[config.mk]
export PLATFORM = ihp-sg13g2
export DESIGN_NAME = stopwatch_ctl
export DESIGN_NICKNAME = d
export VERILOG_FILES = /design/src/rtl/stopwatch_ctl.sv
export SDC_FILE = /design/constraint.sdc
export NUM_CORES = 1
export LEC_CHECK = 0
export BUFFER_PORTS_ARGS = -buffer_cell sg13g2_buf_2
export CAP_MARGIN = 20
export CELL_PAD_IN_SITES_DETAIL_PLACEMENT = 1
export CELL_PAD_IN_SITES_GLOBAL_PLACEMENT = 1
export CORE_UTILIZATION = 37
export DETAILED_ROUTE_END_ITERATION = 10
export PLACE_DENSITY_LB_ADDON = 0.1
export SLEW_MARGIN = 20
export SYNTH_ARGS = -nofsm -noshare
export SYNTH_HDL_FRONTEND = slang
export SYNTH_SLANG_ARGS = --single-unit
export TNS_END_PERCENT = 5
[constraint.sdc]
create_clock -name clk -period 1.4 [get_ports clk]
set_input_delay 0.21 -clock clk [delete_from_list [all_inputs] [get_ports clk]]
set_output_delay 0.21 -clock clk [all_outputs]
set_load 0.03 [all_outputs]
[src/rtl/stopwatch_ctl.sv]
// stopwatch_ctl: button-driven run/pause/split sequencer with a tick prescaler
// and a four-digit modulo counter chain feeding the display mux.
`default_nettype none

module stopwatch_ctl #(
   parameter int TICK_DIV = 10_000_000,
   parameter int L0       = 10,
   parameter int L1       = 10,
   parameter int L2       = 6,
   parameter int L3       = 10
) (
   input  logic        clk,
   input  logic        reset_n,
   input  logic        trig,
   input  logic        split,
   input  logic        init,
   output logic        count_en,
   output logic        split_en,
   output logic [15:0] disp,
   output logic        tick,
   output logic        wrap
);

   localparam int            PW        = $clog2(TICK_DIV);
   localparam logic [PW-1:0] PRESC_MAX = PW'(TICK_DIV - 1);

   typedef enum logic [1:0] {
      ST_STOPPED    = 2'd0,
      ST_RUNNING    = 2'd1,
      ST_RUN_SPLIT  = 2'd2,
      ST_STOP_SPLIT = 2'd3
   } state_t;

   state_t        state_q, state_d;
   logic          trig_q, split_q, init_q;
   logic [PW-1:0] presc_q, presc_d;
   logic [15:0]   digits_q, digits_d;
   logic [15:0]   snap_q, snap_d;
   logic          tick_q, tick_d;
   logic          wrap_q, wrap_d;

   logic          trig_ev, split_ev, init_ev;
   logic          run;
   logic          presc_wrap;
   logic [4:0]    inc0, inc1, inc2, inc3;

   // Returns {carry_out, new_digit}; a digit that would reach its limit rolls to 0.
   function automatic logic [4:0] digit_inc(input logic [3:0] val, input logic cin, input int lim);
      logic [4:0] nxt;
      nxt = {1'b0, val} + {4'b0, cin};
      if (int'(nxt) >= lim) begin
         digit_inc = 5'b1_0000;
      end else begin
         digit_inc = nxt;
      end
   endfunction

   assign trig_ev    = trig  & ~trig_q;
   assign split_ev   = split & ~split_q;
   assign init_ev    = init  & ~init_q;
   assign run        = (state_q == ST_RUNNING) || (state_q == ST_RUN_SPLIT);
   assign presc_wrap = run && (presc_q == PRESC_MAX);

   assign inc0 = digit_inc(digits_q[3:0],   presc_wrap, L0);
   assign inc1 = digit_inc(digits_q[7:4],   inc0[4],    L1);
   assign inc2 = digit_inc(digits_q[11:8],  inc1[4],    L2);
   assign inc3 = digit_inc(digits_q[15:12], inc2[4],    L3);

   always_comb begin
      state_d  = state_q;
      presc_d  = presc_q;
      digits_d = digits_q;
      snap_d   = snap_q;
      tick_d   = presc_wrap;
      wrap_d   = inc3[4];

      if (run) begin
         presc_d  = presc_wrap ? '0 : presc_q + PW'(1);
         digits_d = {inc3[3:0], inc2[3:0], inc1[3:0], inc0[3:0]};
      end

      if (init_ev) begin
         state_d  = ST_STOPPED;
         presc_d  = '0;
         digits_d = '0;
         snap_d   = '0;
         tick_d   = 1'b0;
         wrap_d   = 1'b0;
      end else if (trig_ev) begin
         case (state_q)
            ST_STOPPED:    state_d = ST_RUNNING;
            ST_RUNNING:    state_d = ST_STOPPED;
            ST_RUN_SPLIT:  state_d = ST_STOP_SPLIT;
            ST_STOP_SPLIT: state_d = ST_RUN_SPLIT;
            default:       state_d = ST_STOPPED;
         endcase
      end else if (split_ev) begin
         case (state_q)
            ST_RUNNING: begin
               state_d = ST_RUN_SPLIT;
               // Capture the pre-increment count, even when a tick lands on this edge.
               snap_d  = digits_q;
            end
            ST_RUN_SPLIT:  state_d = ST_RUNNING;
            ST_STOP_SPLIT: state_d = ST_STOPPED;
            default:       state_d = state_q;
         endcase
      end
   end

   always_ff @(posedge clk or negedge reset_n) begin
      if (!reset_n) begin
         state_q  <= ST_STOPPED;
         trig_q   <= 1'b0;
         split_q  <= 1'b0;
         init_q   <= 1'b0;
         presc_q  <= '0;
         digits_q <= '0;
         snap_q   <= '0;
         tick_q   <= 1'b0;
         wrap_q   <= 1'b0;
      end else begin
         state_q  <= state_d;
         trig_q   <= trig;
         split_q  <= split;
         init_q   <= init;
         presc_q  <= presc_d;
         digits_q <= digits_d;
         snap_q   <= snap_d;
         tick_q   <= tick_d;
         wrap_q   <= wrap_d;
      end
   end

   assign count_en = run;
   assign split_en = (state_q == ST_RUN_SPLIT) || (state_q == ST_STOP_SPLIT);
   assign disp     = split_en ? snap_q : digits_q;
   assign tick     = tick_q;
   assign wrap     = wrap_q;

endmodule

`default_nettype wire

==> results of run 1 <==
[how the worst max path moves through the flow]
stage                       startpoint                       end  cells after the start  slack (ns)
3_3_place_gp   presc_q[11]$_DFFE_PN0P_  digits_q[13]$_DFFE_PN0P_                      8       -0.15
4_1_cts         presc_q[2]$_DFFE_PN0P_  digits_q[12]$_DFFE_PN0P_                      8       -0.05
5_1_grt         state_q[0]$_DFFE_PN0P_  digits_q[15]$_DFFE_PN0P_                     10       -0.17
2_1_floorplan   state_q[1]$_DFFE_PN0P_  digits_q[13]$_DFFE_PN0P_                      8       -0.23
6_report       presc_q[17]$_DFFE_PN0P_  digits_q[13]$_DFFE_PN0P_                      9       -0.08
3_5_place_dp   presc_q[11]$_DFFE_PN0P_  digits_q[13]$_DFFE_PN0P_                      8       -0.15
[sequential cells by signal (all words and copies together), names as in the netlist]
| register | cells |
|---|---|
| digits_q | 15 |
| snap_q | 15 |
| state_q | 2 |
| tick | 1 |
| trig_q | 1 |
| split_q | 1 |
| wrap | 1 |
| presc_q | 24 |
| init_q | 1 |
[through the flow]
step           instances  utilization, %  worst slack, ns
2_1_floorplan        394               -           -0.234
3_3_place_gp         485            43.0           -0.152
3_5_place_dp         485            43.0           -0.150
4_1_cts              521            46.9          -0.0460
5_1_grt              524            47.6           -0.170
6_report             524            47.6          -0.0760
[per-layer routing]
metal | share of wire [%] | up-vias
Metal3 | 42 | 28
Metal4 | 1.9 | 0
Metal2 | 56 | 1427
Metal5 | 0 | -
Metal1 | - | 1664
[cell families (layout without fill, tap and decap cells)]
kind of cell | Yosys count | in the layout | synth area share [%]
AO/OA/AOI/OAI | 66 | 66 | 10.3
flip-flops | 61 | 61 | 48.6
buffers and inverters | 36 | 166 | 3.98
multiplexers | 13 | 13 | 3.83
XOR/XNOR | 18 | 18 | 4.25
other | 1 | 1 | 0.118
AND/OR/NAND/NOR | 199 | 199 | 28.9
[worst reg2reg max path: stages, from the launching register on]
cell,delay [ns]
dfrbpq_2,0.18
or4_1,0.21
nor4_2,0.13
buf_2,0.12
nand4_1,0.13
buf_2,0.13
nor4_2,0.18
buf_1,0.14
o21ai_1,0.06
and3_1,0.09
[cell usage in the layout (no fill, tap or decap), drive strengths merged, types with 4 or more instances in the layout]
cell type,instances
a21o,6
xor2,9
nand3,20
nand3b,4
mux2,13
and2,8
inv,17
nor2,35
nor3,9
and4,4
and3,10
nand2,63
buf,146
a21oi,35
or3,4
nand4,13
o21ai,20
nor4,11
nor2b,9
nand2b,4
xnor2,9
dfrbpq,61
[power groups by stage]
stage | Combinational (mW) | Clock [mW] | Sequential, mW
final | 0.475 | 1.52 | 2.53
after CTS | 0.472 | 1.55 | 2.53
after global placement | 0.449 | 0 | 2.55
after floorplan | 0.267 | 0 | 2.54
after global routing | 0.526 | 1.64 | 2.54
after detailed placement | 0.458 | 0 | 2.55
[area by class of cell]
class                           count  area (sq um)  share of cell area [%]
Multi-Input combinational cell    296          3010                    39.4
Sequential cell                    61          2990                    39.2
Timing Repair Buffer              120          1050                    13.8
Clock buffer                       29           479                    6.27
Inverter                           14          78.0                    1.02
Clock inverter                      3          16.3                   0.214
Tie cell                            1          7.26                  0.0950
[synthesized netlist by cell type, drive strengths merged]
cell,n,area [sq um]
a21o,6,76.2
a21oi,35,318
a221oi,2,29.0
a22oi,3,32.5
and2,8,72.6
and3,10,127
and4,4,58.1
buf,22,167
dfrbpq,61,2990
inv,14,78.0
mux2,13,236
nand2,63,457
nand2b,4,36.3
nand3,20,181
nand3b,4,50.8
nand4,13,142
nor2,35,254
nor2b,9,81.6
nor3,9,81.6
nor4,11,131
o21ai,20,181
or2,3,27.2
or3,4,50.8
or4,2,29.0
tielo,1,7.26
xnor2,9,131
xor2,9,131
[what timing repair did]
action | in CTS | in global routing
hold buffers | 3 | 0
setup endpoints to repair | 30 | 44
resized for setup | 11 | 18
pin swaps | 4 | 20
hold endpoints to repair | 3 | 0
setup buffers | 1 | 3
==> results.py, run 1 <==
metrics = {
    "floorplanning": {
        "tap-cell-count": 0,
        "start_util_pct": 38.4,
        "fp.coreArea_sq_um": 16000,
        "fp-row-count": 33,
        "ios": 25,
        "dieArea_sq_um": 26900,
        "die_height_um": 164,
        "die_x_um": 164,
    },
    "min_path": {
        "hold_class": "primary input to async pin",
    },
    "layout": {
        "final_area_sq_um": 7640,
        "syn_to_final_growth_pct": 24.1,
        "fillers": 1125,
        "nets": 516,
        "n_antenna_cell": 0,
        "final_layout_size_suffix_gt1_share_pct": 16.2,
    },
    "critical_path": {
        "crit_path_top_delay_cell": "or4_1",
        "crit_family": "simple AND/OR/NAND/NOR gates",
        "reg2reg_to": "digits_q[13]$_DFFE_PN0P_",
        "r2r_setup_slack_ns": -0.08,
        "critPathKind": "flip-flop to flip-flop",
        "startpoint_type": "flip-flop",
        "r2r-start": "presc_q[17]$_DFFE_PN0P_",
        "reg2reg_depth": 9,
        "slowest_delay_ns": 0.21,
        "cp_max_fo": 4,
        "arrival_ns": 1.70,
        "worstPathRequired_ns": 1.62,
        "crit_chain": "or4_1 -> nor4_2 -> buf_2 -> nand4_1 -> buf_2 -> nor4_2 -> buf_1 -> o21ai_1 -> and3_1",
        "crit_buf_inv": 3,
        "critPathCaptureType": "flip-flop",
    },
    "run_status": {
        "status": "complete, but fails checks",
        "violations": "max-fanout violations, negative setup slack",
    },
    "timing": {
        "worst_pin_slew_ns": 0.257,
        "rsz0062_at_grt": "yes",
        "slew_violations": 0,
        "final_hold_viol_count": 0,
        "setup_slack_ns": -0.0760,
        "holdWs_ns": 0.105,
        "timing.final.crit_share_pct": 105,
        "relSlewSlack_pct": 89.8,
        "period_needed_ns": 1.48,
        "drv_fanout": 1,
        "setup_tns_ns": -0.283,
        "fmax_ghz": 0.678,
        "finalSetupViolCount": 9,
        "skew_ns": 0.00759,
    },
    "clock_tree": {
        "cts_htree_levels": 4,
        "cts_buffer_depth": 2,
        "cts_root_buf": "buf_4",
        "numCtsBuffers": 17,
        "clk_latency_ns": 0.34,
        "clkSinkCount": 61,
        "clkTransAtPathRegs_ns": 0.03,
        "tritoncts": "done",
    },
    "power_and_ir_drop": {
        "p_sw_share_pct": 19.9,
        "p_seq_share_pct": 55.9,
        "pwr-share-clk_pct": 33.6,
        "comb_power_share_pct": 10.5,
        "p_leak_nw": 513,
        "p_switching_uw": 902,
        "p_per_area_nw_per_um2": 592,
        "ir_drop_mv": 13.0,
        "p_int_mw": 3.62,
        "total_power_mw": 4.52,
    },
    "synth": {
        "ys_seq_area_share_pct": 48.6,
        "avgSynthCellArea_sq_um": 15.6,
        "synthesis.area_sq_um": 6150,
        "ys_types": 30,
        "synthesis.nets": 399,
        "synth_seq_cells": 61,
        "ys.warnings.count": 1,
        "synthCells": 394,
    },
    "global_route": {
        "grt_pass1_vias": 3450,
        "grt_overflow_total": 0,
        "grt_usage_pct": 7.21,
        "grt_pass1_wl_um": 22100,
        "use_metal4_pct": 0.170,
        "antenna_found_initial": 0,
        "gr-usage-metal3_pct": 11.0,
        "metal2_usage_pct": 18.5,
        "top_usage_layer": "Metal2",
        "grt_max_degree": 17,
    },
    "drt": {
        "metal3WireLength_um": 5640,
        "wl_per_cell_um": 25.4,
        "wl_metal2_um": 7450,
        "wirelength_um": 13300,
        "vias": 3119,
        "vias_per_cell": 5.95,
        "drc": 0,
        "postRouteAntennaNets": 0,
        "wl_metal4_um": 249,
        "firstDrtPassIters": 4,
        "drtIter0Drc": 180,
    },
    "job": {
        "drv_cap": 0,
    },
    "place": {
        "placed_area_sq_um": 6910,
        "dp_hpwl_um": 10200,
        "gp_congestion": 0.451,
        "portBuffers": 23,
    },
}
Note: power is estimated with default switching activity, not from simulation.
==> run 2: changes to the inputs <==
--- a/config.mk
+++ b/config.mk
@@ -5,6 +5,7 @@
 export SDC_FILE = /design/constraint.sdc
 export NUM_CORES = 1
 export LEC_CHECK = 0
+export ABC_AREA = 1
 export BUFFER_PORTS_ARGS = -buffer_cell sg13g2_buf_2
 export CAP_MARGIN = 20
 export CELL_PAD_IN_SITES_DETAIL_PLACEMENT = 1
==> run 2 against run 1 <==
The run still ends with max-fanout violations, negative setup slack unresolved. Sequential share of layout area up 1.8 points. Register-to-register slack worse by 0.40 ns. Global-route usage down 0.54 points. First-iteration DRC count down 53%. Sequential cell count unchanged. Cell area down 4.4%. Maximum frequency down 21%. Combinational power up 1%. Routed wire length down 11%. Sequential power down 2%. Area after synthesis down 9.1%. Die area down 7.2%. Largest cell class is now sequential cells. Highest routed layer unchanged.
==> results.py, run 2 <==
metrics = {
    "floorplanning": {
        "die_height_um": 158,
        "dieArea_sq_um": 25000,
        "fp.coreArea_sq_um": 14800,
        "start_util_pct": 37.8,
        "tap-cell-count": 0,
        "fp-row-count": 32,
        "ios": 25,
        "die_x_um": 158,
    },
    "global_route": {
        "grt_usage_pct": 6.67,
        "use_metal4_pct": 0,
        "grt_pass1_wl_um": 18900,
        "antenna_found_initial": 0,
        "grt_pass1_vias": 3123,
        "gr-usage-metal3_pct": 10.6,
        "metal2_usage_pct": 16.8,
        "grt_overflow_total": 0,
        "grt_max_degree": 17,
        "top_usage_layer": "Metal2",
    },
    "place": {
        "gp_congestion": 0.460,
        "placed_area_sq_um": 6420,
        "portBuffers": 23,
        "place_inst": 476,
        "dp_hpwl_um": 8750,
    },
    "run_status": {
        "violations": "max-fanout violations, negative setup slack",
        "status": "complete, but fails checks",
    },
    "timing": {
        "fmax_ghz": 0.534,
        "final_hold_viol_count": 0,
        "timing.final.crit_share_pct": 134,
        "slew_violations": 0,
        "skew_ns": 0.00900,
        "setup_tns_ns": -6.74,
        "holdWs_ns": 0.139,
        "worst_pin_slew_ns": 0.248,
        "rsz0062_at_grt": "yes",
        "relSlewSlack_pct": 90.1,
        "period_needed_ns": 1.87,
        "drv_fanout": 1,
        "finalSetupViolCount": 23,
        "setup_slack_ns": -0.473,
    },
    "drt": {
        "metal3WireLength_um": 5000,
        "wl_metal2_um": 6640,
        "wl_per_cell_um": 22.7,
        "drtIter0Drc": 85,
        "drc": 0,
        "vias": 2914,
        "wl_metal4_um": 199,
        "postRouteAntennaNets": 0,
        "wirelength_um": 11800,
        "firstDrtPassIters": 4,
        "vias_per_cell": 5.59,
    },
    "layout": {
        "largest_reg_flops": 24,
        "final_common_cell": "buf_1",
        "n_antenna_cell": 0,
        "layout_common_cells": "buf_1, nand2_1, dfrbpq_1",
        "final_util_pct": 49.3,
        "nets": 513,
        "fillers": 1058,
        "top_register": "presc_q",
        "final_area_sq_um": 7300,
        "instances_no_fill": 521,
        "syn_to_final_growth_pct": 30.4,
        "largest_registers": "presc_q (24), digits_q (15), snap_q (15)",
        "final_layout_size_suffix_gt1_share_pct": 18.0,
    },
    "synth": {
        "ys_seq_area_share_pct": 53.4,
        "ys.warnings.count": 1,
        "synth.top_cells.by_area": "dfrbpq_1, nand2_1, o21ai_1",
        "synth_flop_cell": "dfrbpq_1",
        "avgSynthCellArea_sq_um": 15.1,
        "ys_types": 28,
        "synthesis.area_sq_um": 5600,
        "synthCells": 370,
        "yosysTopAreaCellShare_pct": 53.4,
        "synth_most_common_cell": "nand2_1",
        "yosys-top-cells-count": "nand2_1, dfrbpq_1, o21ai_1",
        "synth_seq_cells": 61,
        "synthesis.nets": 375,
        "yosysTopAreaCell": "dfrbpq_1",
    },
    "critical_path": {
        "cp_max_fo": 3,
        "reg2reg_depth": 18,
        "critPathCaptureType": "flip-flop",
        "r2r_setup_slack_ns": -0.47,
        "crit_path_top_delay_cell": "dfrbpq_2",
        "reg2reg_to": "presc_q[22]$_DFFE_PN0P_",
        "startpoint_type": "flip-flop",
        "crit_buf_inv": 3,
        "crit_top_cell": "nand2_2",
        "crit_chain": "nand2_2 -> nor3_2 -> nand2_2 -> nor2b_2 -> nand2_2 -> nor2_2 -> nand2_2 -> nor2_2 -> nand2_2 -> inv_2 -> nand3_1 -> nor3_2 -> nand2_2 -> nor3_2 -> buf_1 -> nand3_1 -> buf_2 -> a21oi_1",
        "crit_family": "simple AND/OR/NAND/NOR gates",
        "slowest_delay_ns": 0.19,
        "arrival_ns": 2.08,
        "worstPathRequired_ns": 1.61,
        "r2r-start": "presc_q[1]$_DFFE_PN0P_",
        "critPathKind": "flip-flop to flip-flop",
    },
    "power_and_ir_drop": {
        "p_per_area_nw_per_um2": 611,
        "ir_drop_mv": 14.0,
        "p_leak_nw": 459,
    },
    "clock_tree": {
        "clkTransAtPathRegs_ns": 0.03,
        "clkSinkCount": 61,
        "cts_buffer_depth": 2,
        "clk_latency_ns": 0.33,
        "numCtsBuffers": 17,
        "cts_htree_levels": 4,
        "cts_root_buf": "buf_4",
        "tritoncts": "done",
    },
    "job": {
        "drv_cap": 0,
    },
    "min_path": {
        "hold_class": "primary input to async pin",
    },
}
[run 2: changes by cell type after synthesis, sizes merged, moves of 11 or more]
cell,delta
inv,+30
mux2,-13
o21ai,+34
a21oi,-23
nand4,-12
nand2,+22
buf,-11
[run 2: power by group]
group          switching [mW]  total (mW)  internal [mW]
Combinational           0.294       0.481          0.187
Sequential             0.0215        2.47           2.45
Clock                   0.550        1.51          0.962
Total                   0.866        4.46           3.60
[run 2: kinds of logic (layout without fill, tap and decap cells)]
| family | after synthesis | after routing | share of synthesized area, % |
|---|---|---|---|
| AO/OA/AOI/OAI | 78 | 78 | 13.4 |
| XOR/XNOR | 6 | 6 | 1.56 |
| buffers and inverters | 55 | 206 | 6.06 |
| flip-flops | 61 | 61 | 53.4 |
| other | 1 | 1 | 0.130 |
| AND/OR/NAND/NOR | 169 | 169 | 25.4 |
[run 2: worst max-delay path by stage]
| stage | to | cells after the start | start |
|---|---|---|---|
| floorplan | digits_q[14]$_DFFE_PN0P_ | 17 | state_q[1]$_DFFE_PN0P_ |
| global placement | presc_q[23]$_DFFE_PN0P_ | 18 | presc_q[0]$_DFFE_PN0P_ |
| detailed placement | presc_q[20]$_DFFE_PN0P_ | 18 | presc_q[2]$_DFFE_PN0P_ |
| CTS | presc_q[23]$_DFFE_PN0P_ | 18 | presc_q[0]$_DFFE_PN0P_ |
| global route | presc_q[22]$_DFFE_PN0P_ | 18 | presc_q[1]$_DFFE_PN0P_ |
| finish | presc_q[22]$_DFFE_PN0P_ | 18 | presc_q[1]$_DFFE_PN0P_ |
[run 2: layout make-up]
cell class | instances | area (sq um) | area share (%)
flip-flops and latches | 61 | 2990 | 41.0
multi-input cells | 253 | 2320 | 31.8
repair buffers | 130 | 1230 | 16.9
tie cells | 1 | 7.26 | 0.0994
clock buffers | 29 | 479 | 6.56
clock inverters | 3 | 16.3 | 0.224
inverters | 44 | 249 | 3.40
[run 2: repair_timing]
action / 4_1_cts / 5_1_grt
resized for setup: 21 / 23
hold endpoints to repair: 3 / 0
endpoints found under the setup margin: 32 / 43
setup buffers: 2 / 8
pin swaps: 2 / 17
hold buffers: 3 / 0
[run 2: through the flow]
| step | worst slack [ns] | total power [mW] |
|---|---|---|
| 2_1_floorplan | -0.369 | 2.69 |
| 3_3_place_gp | -0.376 | 2.88 |
| 3_5_place_dp | -0.441 | 2.89 |
| 4_1_cts | -0.404 | 4.46 |
| 5_1_grt | -0.681 | 4.64 |
| 6_report | -0.473 | 4.46 |
[run 2: worst reg2reg max path, delay by kind of cell, from the launching register on]
| kind | cells | stage delay (ns) |
|---|---|---|
| DFF | 1 | 0.19 |
| AOI/OAI and AO/OA | 1 | 0.07 |
| and+or+nand+nor | 14 | 1.27 |
| buffers and inverters | 3 | 0.24 |
[run 2: metal layers]
metal,up-vias,part of all wire (%)
Metal5,-,0
Metal4,0,1.7
Metal3,29,42
Metal2,1333,56
Metal1,1552,-
==> run 3: changes to the inputs <==
--- a/config.mk
+++ b/config.mk
@@ -10,7 +10,9 @@
 export CAP_MARGIN = 20
 export CELL_PAD_IN_SITES_DETAIL_PLACEMENT = 1
 export CELL_PAD_IN_SITES_GLOBAL_PLACEMENT = 1
+export CORE_MARGIN = 20
 export CORE_UTILIZATION = 37
+export CTS_BUF_LIST = sg13g2_buf_8
 export DETAILED_ROUTE_END_ITERATION = 10
 export PLACE_DENSITY_LB_ADDON = 0.1
 export SLEW_MARGIN = 20
==> run 3 against run 2 <==
The run still ends with max-fanout violations, negative setup slack unresolved. Combinational power shrank 9.6%. Cell area down 2.0%. Clock power hardly changed. Clock-buffer cell count fell by 12. Die area up 6.4%. Sequential share of layout area is 0.82 points higher. Worst hold slack worse by 0.061 ns. Maximum frequency is 1.3% higher. Total power fell by 1.7%. Register-to-register slack better by 0.02 ns.
==> results.py, run 3 (same netlist as run 2, synthesis figures left out) <==
metrics = {
    "run_status": {
        "status": "complete, but fails checks",
        "violations": "max-fanout violations, negative setup slack",
    },
    "drt": {
        "firstDrtPassIters": 5,
        "wl_metal4_um": 128,
        "postRouteAntennaNets": 0,
        "wl_metal2_um": 6620,
        "drtIter0Drc": 113,
        "wl_per_cell_um": 23.1,
        "drc": 0,
        "vias": 2886,
        "vias_per_cell": 5.51,
        "metal3WireLength_um": 5350,
        "wirelength_um": 12100,
    },
    "clock_tree": {
        "cts_htree_levels": 4,
        "clk_latency_ns": 0.23,
        "numCtsBuffers": 17,
        "cts_buffer_depth": 2,
        "clkSinkCount": 61,
        "tritoncts": "done",
        "cts_root_buf": "buf_8",
        "clkTransAtPathRegs_ns": 0.03,
    },
    "layout": {
        "syn_to_final_growth_pct": 27.9,
        "final_area_sq_um": 7160,
        "top_register": "presc_q",
        "final_layout_size_suffix_gt1_share_pct": 17.7,
        "final_common_cell": "buf_1",
        "instances_no_fill": 524,
        "largest_registers": "presc_q (24), digits_q (15), snap_q (15)",
        "layout_common_cells": "buf_1, nand2_1, dfrbpq_1",
        "n_antenna_cell": 0,
        "largest_reg_flops": 24,
        "nets": 516,
        "final_util_pct": 49.9,
    },
    "critical_path": {
        "critPathKind": "flip-flop to flip-flop",
        "cp_max_fo": 4,
        "crit_top_cell": "nand2_2",
        "slowest_delay_ns": 0.19,
        "startpoint_type": "flip-flop",
        "worstPathRequired_ns": 1.50,
        "arrival_ns": 1.95,
        "critPathCaptureType": "flip-flop",
        "crit_path_top_delay_cell": "dfrbpq_2",
        "crit_start": "presc_q[0]$_DFFE_PN0P_",
        "crit_chain": "nand2_2 -> nor3_2 -> nand2_2 -> nor2b_2 -> nand2_2 -> nor2_2 -> nand2_2 -> nor2_2 -> nand2_2 -> inv_2 -> nand3_1 -> nor3_2 -> nand2_2 -> nor3_2 -> nand3_1 -> buf_1 -> a21oi_1",
        "r2r-start": "presc_q[0]$_DFFE_PN0P_",
    },
    "power_and_ir_drop": {
        "ir_drop_mv": 9.01,
        "p_per_area_nw_per_um2": 613,
        "total_power_mw": 4.39,
        "p_leak_nw": 429,
    },
    "floorplanning": {
        "tap-cell-count": 0,
        "die_x_um": 163,
        "dieArea_sq_um": 26600,
        "fp-row-count": 31,
        "die_height_um": 163,
        "fp.coreArea_sq_um": 14300,
        "start_util_pct": 39.0,
        "ios": 25,
    },
    "global_route": {
        "grt_pass1_wl_um": 19400,
        "grt_pass1_vias": 3065,
        "grt_usage_pct": 6.48,
        "antenna_found_initial": 0,
        "grt_overflow_total": 0,
        "grt_max_degree": 17,
    },
    "timing": {
        "timing.final.crit_share_pct": 132,
        "setup_slack_ns": -0.449,
        "drv_fanout": 1,
        "relSlewSlack_pct": 86.9,
        "skew_ns": 0.00469,
        "finalSetupViolCount": 23,
        "rsz0062_at_grt": "yes",
        "final_hold_viol_count": 0,
        "slew_violations": 0,
        "fmax_ghz": 0.541,
        "period_needed_ns": 1.85,
        "worst_pin_slew_ns": 0.328,
    },
    "job": {
        "drv_cap": 0,
    },
    "place": {
        "place_ws_ns": -0.501,
        "dp_hpwl_um": 8970,
        "gp_congestion": 0.485,
        "portBuffers": 23,
        "placed_area_sq_um": 6460,
        "place_inst": 481,
    },
    "min_path": {
        "hold_start": "split",
        "hold_class": "primary input to flip-flop",
    },
}
[run 3: changes by cell type in the layout (fill, tap and decap cells not counted), sizes merged]
cell | before | now
inv | 47 | 59
buf | 156 | 150
dlygate4sd3 | 3 | 0
[run 3: metrics by stage]
step | hold WS (ns) | TNS, ns
2_1_floorplan | 0.242 | -3.96
3_3_place_gp | 0.279 | -5.06
3_5_place_dp | 0.281 | -6.58
4_1_cts | 0.0672 | -7.16
5_1_grt | 0.0605 | -10.84
6_report | 0.0786 | -6.37
[run 3: path summary, 6_finish.rpt]
| check | endpoint | slack [ns] | cells after the start |
|---|---|---|---|
| worst min register to register | snap_q[12]$_DFFE_PN0P_ | 0.29 | 2 |
| max in group asynchronous | presc_q[8]$_DFFE_PN0P_ | 0.79 | 3 |
| worst min-delay path | split_q$_DFF_PN0_ | 0.08 | 1 |
| min in group asynchronous | snap_q[0]$_DFFE_PN0P_ | 0.22 | 1 |
| worst max register to register | presc_q[22]$_DFFE_PN0P_ | -0.45 | 17 |
| worst max-delay path | presc_q[22]$_DFFE_PN0P_ | -0.45 | 17 |
[run 3: power by group]
group	internal [mW]	switching, mW
logic	0.150	0.285
clock network	0.914	0.565
registers	2.45	0.0216
[run 3: routing by layer]
layer | vias to the layer above | share of wire [%] | GRT usage [%]
Metal5 | - | 0 | 0
Metal2 | 1303 | 55 | 16.4
Metal4 | 0 | 1.1 | 0.0518
Metal3 | 24 | 44 | 10.2
Metal1 | 1559 | - | -
[run 3: what timing repair did]
item / CTS / global route
hold buffers: 0 / 0
gates resized for setup: 18 / 15
pin swaps: 5 / 3
setup buffers: 10 / 1
endpoints found under the setup margin: 37 / 35
[run 3: layout make-up]
type                            count  area, sq um
Tie cell                            1         7.26
Sequential cell                    61         2990
Fill cell                        1057         7190
Timing Repair Buffer              133         1120
Multi-Input combinational cell    253         2300
Inverter                           44          249
Clock inverter                     15         81.6
Clock buffer                       17          401
[run 3: critical path: cells and delay by family, from the launching register on]
kind / cells / cell delay, ns
AOI/OAI and AO/OA: 1 / 0.07
DFF: 1 / 0.19
buffers and inverters: 2 / 0.14
and+or+nand+nor: 14 / 1.31
